==> config.mk <==
export PLATFORM = asap7
export DESIGN_NAME = ps2_key_event_flat
export DESIGN_NICKNAME = d
export VERILOG_FILES = /design/src/rtl/kbd_pkg.sv /design/src/rtl/ps2_key_event_if.sv /design/src/rtl/kbd_event_fifo.sv /design/src/rtl/ps2_key_event.sv /design/src/flat_wrapper.sv
export SDC_FILE = /design/constraint.sdc
export NUM_CORES = 1
export LEC_CHECK = 0
export BUFFER_PORTS_ARGS = -buffer_cell BUFx2_ASAP7_75t_R
export CORE_UTILIZATION = 46
export CORNER = TC
export CTS_CLUSTER_DIAMETER = 40
export DETAILED_ROUTE_END_ITERATION = 8
export PLACE_DENSITY_LB_ADDON = 0.05
export SKIP_CTS_REPAIR_TIMING = 1
export SLEW_MARGIN = 0
export SYNTH_ARGS = -nofsm -noshare
export SYNTH_HDL_FRONTEND = slang
export SYNTH_SLANG_ARGS = --single-unit
==> constraint.sdc <==
# times in ps, capacitances in fF
create_clock -name clk -period 490 [get_ports clk]
set_input_delay 73.5 -clock clk [delete_from_list [all_inputs] [get_ports clk]]
set_output_delay 73.5 -clock clk [all_outputs]
set_load 5 [all_outputs]
==> src/rtl/kbd_pkg.sv <==
// Shared constants, decoder state type and the Set-2 scan-code to ASCII map for ps2_key_event.
package kbd_pkg;

    localparam logic [7:0] SC_BREAK  = 8'hF0;
    localparam logic [7:0] SC_EXT    = 8'hE0;
    localparam logic [7:0] SC_LSHIFT = 8'h12;
    localparam logic [7:0] SC_RSHIFT = 8'h59;

    typedef enum logic [1:0] {
        IDLE    = 2'd0,
        BRK     = 2'd1,
        EXT     = 2'd2,
        EXT_BRK = 2'd3
    } kbd_state_e;

    typedef struct packed {
        logic       mapped;
        logic [7:0] ascii;
    } kbd_map_t;

    // Lowercase letters, digits, space and enter; everything else is unmapped.
    function automatic kbd_map_t scan_to_ascii(input logic [7:0] sc);
        kbd_map_t m;
        m.mapped = 1'b1;
        m.ascii  = 8'h00;
        case (sc)
            8'h1C: m.ascii = 8'h61;
            8'h32: m.ascii = 8'h62;
            8'h21: m.ascii = 8'h63;
            8'h23: m.ascii = 8'h64;
            8'h24: m.ascii = 8'h65;
            8'h2B: m.ascii = 8'h66;
            8'h34: m.ascii = 8'h67;
            8'h33: m.ascii = 8'h68;
            8'h43: m.ascii = 8'h69;
            8'h3B: m.ascii = 8'h6A;
            8'h42: m.ascii = 8'h6B;
            8'h4B: m.ascii = 8'h6C;
            8'h3A: m.ascii = 8'h6D;
            8'h31: m.ascii = 8'h6E;
            8'h44: m.ascii = 8'h6F;
            8'h4D: m.ascii = 8'h70;
            8'h15: m.ascii = 8'h71;
            8'h2D: m.ascii = 8'h72;
            8'h1B: m.ascii = 8'h73;
            8'h2C: m.ascii = 8'h74;
            8'h3C: m.ascii = 8'h75;
            8'h2A: m.ascii = 8'h76;
            8'h1D: m.ascii = 8'h77;
            8'h22: m.ascii = 8'h78;
            8'h35: m.ascii = 8'h79;
            8'h1A: m.ascii = 8'h7A;
            8'h45: m.ascii = 8'h30;
            8'h16: m.ascii = 8'h31;
            8'h1E: m.ascii = 8'h32;
            8'h26: m.ascii = 8'h33;
            8'h25: m.ascii = 8'h34;
            8'h2E: m.ascii = 8'h35;
            8'h36: m.ascii = 8'h36;
            8'h3D: m.ascii = 8'h37;
            8'h3E: m.ascii = 8'h38;
            8'h46: m.ascii = 8'h39;
            8'h29: m.ascii = 8'h20;
            8'h5A: m.ascii = 8'h0D;
            default: m.mapped = 1'b0;
        endcase
        return m;
    endfunction

endpackage

==> src/rtl/ps2_key_event_if.sv <==
// Byte-in / event-out bundle of ps2_key_event; slave is the decoder side, master the byte source/consumer.
interface ps2_key_event_if #(parameter int unsigned FIFO_DEPTH = 8);

    logic [7:0]                   ps2_byte;
    logic                         ps2_valid;
    logic [7:0]                   key_ascii;
    logic                         key_valid;
    logic                         key_ready;
    logic [7:0]                   held_ascii;
    logic                         overflow;
    logic [$clog2(FIFO_DEPTH):0]  fifo_level;

    modport slave (
        input  ps2_byte, ps2_valid, key_ready,
        output key_ascii, key_valid, held_ascii, overflow, fifo_level
    );

    modport master (
        output ps2_byte, ps2_valid, key_ready,
        input  key_ascii, key_valid, held_ascii, overflow, fifo_level
    );

endinterface

==> src/rtl/kbd_event_fifo.sv <==
// Show-ahead event FIFO; a push into a full FIFO succeeds only when a pop happens in the same cycle.
module kbd_event_fifo #(
    parameter int unsigned DEPTH = 8,
    parameter int unsigned WIDTH = 8
) (
    input  logic                     clk,
    input  logic                     reset,
    input  logic                     push_i,
    input  logic [WIDTH-1:0]         data_i,
    input  logic                     pop_i,
    output logic [WIDTH-1:0]         head_o,
    output logic                     full_o,
    output logic                     empty_o,
    output logic [$clog2(DEPTH):0]   level_o
);

    localparam int unsigned PTR_W = $clog2(DEPTH);
    localparam int unsigned LVL_W = PTR_W + 1;

    logic [WIDTH-1:0] mem_q [DEPTH];
    logic [PTR_W-1:0] wr_ptr_q, wr_ptr_d;
    logic [PTR_W-1:0] rd_ptr_q, rd_ptr_d;
    logic [LVL_W-1:0] level_q, level_d;
    logic             push_ok, pop_ok;

    assign empty_o = (level_q == '0);
    assign full_o  = (level_q == LVL_W'(DEPTH));
    assign pop_ok  = pop_i && !empty_o;
    assign push_ok = push_i && (!full_o || pop_ok);
    assign head_o  = empty_o ? '0 : mem_q[rd_ptr_q];
    assign level_o = level_q;

    always_comb begin
        wr_ptr_d = push_ok ? wr_ptr_q + PTR_W'(1) : wr_ptr_q;
        rd_ptr_d = pop_ok  ? rd_ptr_q + PTR_W'(1) : rd_ptr_q;
        level_d  = level_q;
        case ({push_ok, pop_ok})
            2'b10:   level_d = level_q + LVL_W'(1);
            2'b01:   level_d = level_q - LVL_W'(1);
            default: level_d = level_q;
        endcase
    end

    always_ff @(posedge clk) begin
        if (reset) begin
            wr_ptr_q <= '0;
            rd_ptr_q <= '0;
            level_q  <= '0;
        end else begin
            wr_ptr_q <= wr_ptr_d;
            rd_ptr_q <= rd_ptr_d;
            level_q  <= level_d;
        end
    end

    // Storage needs no reset: head_o is masked while empty.
    always_ff @(posedge clk) begin
        if (push_ok) mem_q[wr_ptr_q] <= data_i;
    end

endmodule

==> src/rtl/ps2_key_event.sv <==
// PS/2 Set-2 byte stream to one ASCII event per key press, with typematic filtering and an event FIFO.
// Optional SHIFT_UPPER_EN: shift keys uppercase letters pressed while held.
module ps2_key_event
    import kbd_pkg::*;
#(
    parameter int unsigned FIFO_DEPTH    = 8,
    parameter int unsigned REPEAT_FILTER = 1
) (
    input  logic                  clk,
    input  logic                  reset,
    ps2_key_event_if.slave        bus
);

    kbd_state_e state_q, state_d;
    logic [7:0] held_code_q, held_code_d;
    logic [7:0] held_ascii_q, held_ascii_d;
    logic       overflow_q, overflow_d;
    logic       shift_q, shift_d;
    logic       push_c;
    logic [7:0] push_ascii_c;
    logic       pop_c;
    logic       fifo_full;
    logic       fifo_empty;
    kbd_map_t   map_c;
    logic       is_prefix_c;
    logic       is_shift_c;

    assign map_c       = scan_to_ascii(bus.ps2_byte);
    assign is_prefix_c = (bus.ps2_byte == SC_BREAK) || (bus.ps2_byte == SC_EXT);
`ifdef SHIFT_UPPER_EN
    assign is_shift_c  = (bus.ps2_byte == SC_LSHIFT) || (bus.ps2_byte == SC_RSHIFT);
`else
    assign is_shift_c  = 1'b0;
`endif

    always_ff @(posedge clk) begin
        if (reset) state_q <= IDLE;
        else       state_q <= state_d;
    end

    always_comb begin
        state_d = state_q;
        if (bus.ps2_valid) begin
            case (state_q)
                IDLE: begin
                    if (bus.ps2_byte == SC_BREAK)    state_d = BRK;
                    else if (bus.ps2_byte == SC_EXT) state_d = EXT;
                end
                EXT:     state_d = (bus.ps2_byte == SC_BREAK) ? EXT_BRK : IDLE;
                default: state_d = IDLE;
            endcase
        end
    end

    // Event generation and held-key tracking.
    always_comb begin
        push_c       = 1'b0;
        push_ascii_c = map_c.ascii;
        held_code_d  = held_code_q;
        held_ascii_d = held_ascii_q;
        shift_d      = shift_q;
        if (shift_q && map_c.ascii >= 8'h61 && map_c.ascii <= 8'h7A)
            push_ascii_c = map_c.ascii - 8'h20;
        if (bus.ps2_valid) begin
            case (state_q)
                IDLE: begin
                    if (is_shift_c) begin
                        shift_d = 1'b1;
                    end else if (!is_prefix_c && map_c.mapped &&
                                 !((REPEAT_FILTER != 0) && (bus.ps2_byte == held_code_q))) begin
                        push_c       = 1'b1;
                        held_code_d  = bus.ps2_byte;
                        held_ascii_d = push_ascii_c;
                    end
                end
                BRK: begin
                    if (is_shift_c) shift_d = 1'b0;
                    if (bus.ps2_byte == held_code_q) begin
                        held_code_d  = 8'h00;
                        held_ascii_d = 8'h00;
                    end
                end
                default: ;
            endcase
        end
        overflow_d = overflow_q || (push_c && fifo_full && !pop_c);
    end

    always_ff @(posedge clk) begin
        if (reset) begin
            held_code_q  <= 8'h00;
            held_ascii_q <= 8'h00;
            overflow_q   <= 1'b0;
            shift_q      <= 1'b0;
        end else begin
            held_code_q  <= held_code_d;
            held_ascii_q <= held_ascii_d;
            overflow_q   <= overflow_d;
            shift_q      <= shift_d;
        end
    end

    assign pop_c = !fifo_empty && bus.key_ready;

    kbd_event_fifo #(
        .DEPTH (FIFO_DEPTH),
        .WIDTH (8)
    ) u_fifo (
        .clk     (clk),
        .reset   (reset),
        .push_i  (push_c),
        .data_i  (push_ascii_c),
        .pop_i   (pop_c),
        .head_o  (bus.key_ascii),
        .full_o  (fifo_full),
        .empty_o (fifo_empty),
        .level_o (bus.fifo_level)
    );

    assign bus.key_valid  = !fifo_empty;
    assign bus.held_ascii = held_ascii_q;
    assign bus.overflow   = overflow_q;

endmodule

==> src/flat_wrapper.sv <==
// flat-port wrapper written by rule: the top's interface ports become plain ports
module ps2_key_event_flat import kbd_pkg::*;
#(
    parameter int unsigned FIFO_DEPTH    = 8,
    parameter int unsigned REPEAT_FILTER = 1
)
  (clk, reset, bus_ps2_byte, bus_ps2_valid, bus_key_ready, bus_key_ascii, bus_key_valid, bus_held_ascii, bus_overflow, bus_fifo_level);
  ps2_key_event_if #(.FIFO_DEPTH(FIFO_DEPTH)) bus_i ();
  input  logic clk;
  input  logic reset;
  input wire logic [$bits(bus_i.ps2_byte)-1:0] bus_ps2_byte;
  input wire logic [$bits(bus_i.ps2_valid)-1:0] bus_ps2_valid;
  input wire logic [$bits(bus_i.key_ready)-1:0] bus_key_ready;
  output wire logic [$bits(bus_i.key_ascii)-1:0] bus_key_ascii;
  output wire logic [$bits(bus_i.key_valid)-1:0] bus_key_valid;
  output wire logic [$bits(bus_i.held_ascii)-1:0] bus_held_ascii;
  output wire logic [$bits(bus_i.overflow)-1:0] bus_overflow;
  output wire logic [$bits(bus_i.fifo_level)-1:0] bus_fifo_level;
  assign bus_i.ps2_byte = bus_ps2_byte;
  assign bus_i.ps2_valid = bus_ps2_valid;
  assign bus_i.key_ready = bus_key_ready;
  assign bus_key_ascii = bus_i.key_ascii;
  assign bus_key_valid = bus_i.key_valid;
  assign bus_held_ascii = bus_i.held_ascii;
  assign bus_overflow = bus_i.overflow;
  assign bus_fifo_level = bus_i.fifo_level;
  ps2_key_event #(.FIFO_DEPTH(FIFO_DEPTH), .REPEAT_FILTER(REPEAT_FILTER)) u_core (.clk(clk), .reset(reset), .bus(bus_i));
endmodule
==> results.md, run 1 <==
- Outcome: finished, final reports clean
- Area share of the largest cell type after synthesis: 32.7%
- Clock latency on the worst-skew pair: 66 ps
- Area growth from synthesis to final layout: 3.10%
- M4 routed WL: 82 um
- Cell count after synthesis: 608
- Last weighted congestion value of the routability-driven placer: 0.536
- Via-per-instance ratio: 7.20
- Slew Viols, Final: 0
- Final Hold Violating Endpoints: 0
- Number of synthesized register bits: 87
- Primary flip-flop cell chosen by synthesis mapping: DFFHQNx1_ASAP7_75t_R
- Setup repair after global routing missed its margin: no
- Largest net degree at the start of global routing: 41
- Highest Clock Rate: 2320 MHz
- CP peak stage delay: 97 ps
- Floorplan die width: 15.0 um
- Number of vias in the routed layout: 5202
- Worst-path cell with the longest stage delay: DFFHQNx2_ASAP7_75t_R
- Count of pins on the block boundary: 34
- Overall die area: 225 um^2
- Kind of end point of the critical path: output pin
- Max_slew headroom: 39.2%
- Number of cell rows: 47
- DR WL M3: 757 um
- Number of warnings printed during yosys synthesis: 1
- Floorplan die height: 15.0 um
- CTS buffer count: 9
- Net count of the finished layout: 636
- Diodes inserted: 0
- Unique masters post-synth: 46
- Share of final-layout standard cells stronger than drive strength 1: 40.0%
- Non-filler instance count after layout: 722
- Critical path required time: 417 ps
- TritonCTS clock tree: done
- Leakage power figure: 79.8 nW
- Average size of a mapped cell: 0.128 um^2
- Number of placed instances with taps included: 706
- Number of H-tree levels: 3
- Post-layout min period: 431 ps
- Master cell of the clock root buffer: BUFx4_ASAP7_75t_R
- Post-route ant nets: 0
- Global route overflow: 0
- Type of the worst setup path: register to output pin
- 1st-pass router iterations: 4
- Hold crit path type: input pin to register
- Fraction of the cycle the final worst path needs: 87.9%
- Max VDD drop: 0.00193 V
- HPWL after detailed placement: 1.03 mm
- Starting density of the core: 47.2%
- Count of routing violations after the opening detailed-route iteration: 128
- DR DRC count: 0
- Signal arrival time at the worst endpoint: 357 ps
- Actual transition at the worst max-transition pin: 195 ps
- Minimum setup slack after placement: 10.5 ps
- Final setup fails: 0
- Fin Clk Skew: 5.18 ps
- Sequential fraction of the synthesis area: 32.7%
- Overall Global Routing Usage: 8.08%
- Post-synthesis cell type with the largest combined area: DFFHQNx1_ASAP7_75t_R
- Deepest clock path buffer count: 2
- Clock transition at path regs: 28 ps
- Count of max-cap constraint violations: 0
- Chain of cells forming the critical path: BUFx6f > NAND2x1 > OA211x2 > OR3x1 > AND3x1 > BUFx2
- M2 wire length: 606 um
- Summed instance area of the synthesized netlist: 77.6 um^2
- Count of input and output buffers: 31
- Detailed-route wire length: 1.48 mm
- Most area-consuming cells after synthesis: DFFHQNx1_ASAP7_75t_R 33%, NAND2x1_ASAP7_75t_R 10%, OA21x2_ASAP7_75t_R 9.7%
- Power density relative to cell area: 8610 nW/um^2
- Via count of the first global-routing pass: 4762
- Async set or reset register ratio after synthesis: 0%
- Global-route wire length before repair: 2.34 mm
- Post-route core utilization: 48.6%
- Final Worst Setup Slack: 59.3 ps
- Placeable core area: 164 um^2
- Max Fanout on Critical Path: 40
- Clock sink count: 87
- Average detailed-routed wire length per instance: 2.05 um
- Aggregate negative setup slack: 0 ps
- Startpoint Class: register
cell usage after synthesis (all sizes together) (2+ instances only):
library cell,count
AND2,20
AND3,45
AND4,14
AO21,11
AO22,2
AO32,8
AOI22,3
AOI221,2
BUF,48
DFFHQN,87
INV,62
NAND2,104
NAND3,2
NOR2,24
OA21,74
OA211,32
OAI21,4
OR2,4
OR3,21
OR4,7
OR5,12
XNOR2,12
critical path, delay by kind of cell, from the launching register on:
kind                   cells  cell delay [ps]
AOI/OAI and AO/OA          1               39
DFF                        1               97
and+or+nand+nor            3               66
buffers and inverters      2               79
area by class of cell:
type	count	area [um^2]
flip-flops and latches	87	25.4
tie cells	2	0.0875
inverters	63	3.15
clock buffers	13	1.75
repair buffers	51	4.24
fillers	884	84.5
clock inverters	3	0.248
multi-input cells	409	42.4
well taps	94	2.74
placed cells by master, fill, tap and decap left out, types with 5 or more instances in the layout:
| cell | Yosys | final |
|---|---|---|
| NAND2x1_ASAP7_75t_R | 92 | 92 |
| DFFHQNx1_ASAP7_75t_R | 87 | 86 |
| OA21x2_ASAP7_75t_R | 74 | 74 |
| INVx1_ASAP7_75t_R | 58 | 58 |
| AND3x1_ASAP7_75t_R | 40 | 40 |
| OA211x2_ASAP7_75t_R | 32 | 32 |
| BUFx2_ASAP7_75t_R | 17 | 32 |
| NOR2x1_ASAP7_75t_R | 22 | 22 |
| OR3x1_ASAP7_75t_R | 20 | 20 |
| AND2x2_ASAP7_75t_R | 19 | 19 |
| BUFx3_ASAP7_75t_R | 4 | 16 |
| OR5x1_ASAP7_75t_R | 12 | 12 |
| XNOR2x2_ASAP7_75t_R | 12 | 12 |
| NAND2x2_ASAP7_75t_R | 12 | 12 |
| AO21x1_ASAP7_75t_R | 11 | 11 |
| AND4x2_ASAP7_75t_R | 9 | 9 |
| BUFx4_ASAP7_75t_R | 0 | 9 |
| AO32x1_ASAP7_75t_R | 8 | 8 |
| AND4x1_ASAP7_75t_R | 5 | 5 |
kinds of logic after synthesis:
family	after synthesis	synth area share (%)
xor gates and xnor gates	13	2.69
AOI/OAI and AO/OA	140	20.0
and+or+nand+nor	255	31.7
DFF	87	32.7
other	1	0.0564
buffers and inverters	111	12.6
adders and majority gates	1	0.263
power by group:
group | switching, W | internal, W
clock network | 0.0000753 | 0.0000705
registers | 0.0000257 | 0.000253
logic | 0.000141 | 0.000123
total | 0.000242 | 0.000447
state kept, by name, indices dropped and copies added, names as in the netlist, named ones only:
name and flops:
u_core.u_fifo.mem_q 56, u_core.bus.held_ascii 7, u_core.held_code_q 8, u_core.bus.overflow 1
u_core.u_fifo.rd_ptr_q 3, u_core.u_fifo.wr_ptr_q 3, u_core.state_q 2, u_core.u_fifo.level_o 4
stage by stage:
step | area [um^2] | hold WS, ps | total power [W]
2_1_floorplan | 77.6 | 62.4 | 0.000514
6_report | 80.0 | 28.2 | 0.000689
3_5_place_dp | 78.0 | 65.0 | 0.000553
4_1_cts | 80.0 | 27.8 | 0.000692
3_3_place_gp | 78.0 | 64.3 | 0.000552
5_1_grt | 80.0 | 26.1 | 0.000711
worst paths after layout:
kind | start | end | slack (ps) | depth (start not counted)
worst max-delay path | register | bus_key_ascii[1] | 59 | 6
worst min-delay path | reset | u_core.bus.overflow | 28 | 2
worst max register to register | u_core.held_code_q[6] | u_core.u_fifo.level_o[2] | 82 | 12
worst min register to register | u_core.u_fifo.mem_q[5][0] | u_core.u_fifo.mem_q[5][0] | 65 | 2
layer usage:
| layer | vias to the layer above | GRT usage (%) | part of all wire, % |
|---|---|---|---|
| M7 | - | 0 | 0 |
| M6 | 0 | 0 | 0 |
| M5 | 0 | 2.22 | 2.2 |
| M4 | 38 | 1.99 | 5.5 |
| M3 | 210 | 17.2 | 51 |
| M2 | 2860 | 17.6 | 41 |
| M1 | 2094 | - | - |
Note: power is estimated with default switching activity, not from simulation.
==> run 2, diff against run 1 <==
CORE_MARGIN = 1.5   (was not set)
RECOVER_POWER = 100   (was not set)
==> run 2 against run 1 <==
Against the previous run:
- hold slack worse by 1.8 ps
- design area is 0.87% higher
- combinational power is 2% lower
- flip-flop and latch count stayed put
- wire length is 0.88% lower
- critical path depth stayed put
- clock power is 29% higher
- first-iteration DRC count is 20% lower
- non-clock buffer count is 3 higher
- clock skew is 0.49 ps higher
- cell count is 0.42% higher
==> results.md, run 2 (synthesis gave the netlist of run 1 again) <==
- Outcome: finished, final reports clean
- Share of final-layout standard cells stronger than drive strength 1: 39.9% (about the same)
- Clock latency on the worst-skew pair: 67 ps (about the same)
- 1st-pass router iterations: 3 (-1)
- Critical path required time: 417 ps (about the same)
- Post-route core utilization: 49.1% (+0.43 points)
- Max VDD drop: 0.00220 V (+14%)
- Count of pins on the block boundary: 34 (unchanged)
- Detailed-route wire length: 1.47 mm (-0.88%)
- CTS buffer count: 9 (unchanged)
- Slew Viols, Final: 0 (unchanged)
- Deepest clock path buffer count: 2 (unchanged)
- Last weighted congestion value of the routability-driven placer: 0.549 (+2.4%)
- # fillers: 906 (+2.5%)
- Power density relative to cell area: 9050 nW/um^2 (+5.0%)
- Post-route ant nets: 0 (unchanged)
- Master cell of the clock root buffer: BUFx4_ASAP7_75t_R
- Via count of the first global-routing pass: 4626 (-2.9%)
- Global route overflow: 0 (unchanged)
- Overall Global Routing Usage: 6.95% (-1.1 points)
- Number of cell rows: 47 (unchanged)
- Largest net degree at the start of global routing: 35 (-15%)
- Final setup fails: 0 (unchanged)
- Via-per-instance ratio: 6.95 (-3.6%)
- Floorplan die width: 16.0 um (+6.7%)
- Average detailed-routed wire length per instance: 2.02 um (-1.3%)
- Global-route wire length before repair: 2.31 mm (-1.2%)
- Aggregate negative setup slack: 0 ps (unchanged)
- DR WL M3: 744 um (-1.7%)
- HPWL after detailed placement: 1.03 mm (+0.80%)
- Commonest cells after routing, fill and taps aside: 92 x NAND2x1_ASAP7_75t_R, 86 x DFFHQNx1_ASAP7_75t_R, 74 x OA21x2_ASAP7_75t_R
- Startpoint Class: register
- Signal arrival time at the worst endpoint: 365 ps (+8 ps)
- Placeable core area: 164 um^2 (unchanged)
- Actual transition at the worst max-transition pin: 193 ps (-1.76 ps)
- Count of routing violations after the opening detailed-route iteration: 102 (-20%)
- M2 wire length: 612 um (+0.99%)
- Combined area of the multi-input logic cells: 42.2 um^2 (-0.45%)
- Area growth from synthesis to final layout: 4.00%
- Leading cell type in the layout, fill and taps excluded: NAND2x1_ASAP7_75t_R
- Final Hold Violating Endpoints: 0 (unchanged)
- Fin Clk Skew: 5.67 ps (+0.486 ps)
- Net count of the finished layout: 639 (+0.47%)
- Leakage power figure: 80.2 nW (+0.49%)
- Highest Clock Rate: 2280 MHz (-1.8%)
- Setup repair after global routing missed its margin: no
- Overall die area: 256 um^2 (+14%)
- Post-layout min period: 438 ps (+7.70 ps)
- Top reg by flops: u_core.u_fifo.mem_q
- Starting density of the core: 47.2% (unchanged)
- Count of input and output buffers: 31 (unchanged)
- M4 routed WL: 77 um (-6.1%)
- Diodes inserted: 0 (unchanged)
- Clock transition at path regs: 29 ps (about the same)
- DR DRC count: 0 (unchanged)
- Max Fanout on Critical Path: 34 (-15%)
- Largest register FFs: 56 (unchanged)
- TritonCTS clock tree: done
- Hold crit path type: input pin to register
- Number of H-tree levels: 3 (unchanged)
- Kind of end point of the critical path: output pin
- Combined flip-flop and latch cell area: 25.4 um^2 (unchanged)
- Fraction of the cycle the final worst path needs: 89.5% (+1.6 points)
- Number of vias in the routed layout: 5036 (-3.2%)
- Type of the worst setup path: register to output pin
- Floorplan die height: 16.0 um (+6.7%)
- Count of max-cap constraint violations: 0 (unchanged)
- Max_slew headroom: 39.7% (+0.55 points)
- Clock sink count: 87 (unchanged)
-- run 2: cell types whose count changed in the layout (fill, tap and decap cells not counted), moves of 2 or more --
cell                previous run  this run
BUFx3_ASAP7_75t_R             16        10
BUFx2_ASAP7_75t_R             32        43
BUFx24_ASAP7_75t_R             1         3
BUFx6f_ASAP7_75t_R             4         1
-- run 2: final timing paths --
kind	start	endpoint	slack [ps]	cells after the start
setup / recovery	register	bus_key_ascii[3]	52	6
hold reg to reg	u_core.held_code_q[7]	u_core.held_code_q[7]	65	2
hold / removal	reset	u_core.bus.overflow	26	2
setup reg to reg	u_core.held_code_q[6]	u_core.u_fifo.level_o[2]	79	12
-- run 2: stage by stage --
step / hold slack (ps) / power, W / instances / setup slack, ps / instance area, um^2
after detailed placement: 64.8 / 0.000554 / 709 / 3.99 / 78.5
after global routing: 23.6 / 0.000754 / 725 / 33.5 / 80.7
after floorplan: 62.4 / 0.000514 / 609 / 49.9 / 77.6
final: 26.4 / 0.000730 / 725 / 51.6 / 80.7
after global placement: 64.8 / 0.000553 / 709 / 9.65 / 78.5
after CTS: 25.9 / 0.000735 / 725 / 51.2 / 81.5
-- run 2: where the power goes --
part	total, W	leakage, nW	switching [W]	internal [W]
sequential	0.000281	18.9	0.0000278	0.000253
clock	0.000188	3.92	0.0000797	0.000109
combinational	0.000260	57.3	0.000137	0.000123
-- run 2: routing by layer --
metal,share of wire [%],global-route usage [%],up-vias
M4,5.3,1.81,34
M7,0,0,-
M5,2.1,1.79,0
M1,-,-,2101
M2,42,15.3,2727
M6,0,0,0
M3,51,14.6,174
-- run 2: cell type report --
class                   count  area share (%)
multi-input cells         409            52.3
well taps                  94            3.40
flip-flops and latches     87            31.5
clock inverters             2           0.524
inverters                  63            3.90
clock buffers              14            3.16
tie cells                   2           0.108
repair buffers             54            5.15
-- run 2: worst max-delay path, stage by stage, from the launching register on --
cell                  delay [ps]
DFFHQNx2_ASAP7_75t_R         105
BUFx6f_ASAP7_75t_R            50
NAND2x1_ASAP7_75t_R           14
OA211x2_ASAP7_75t_R           38
OR3x1_ASAP7_75t_R             32
AND3x1_ASAP7_75t_R            19
BUFx2_ASAP7_75t_R             27
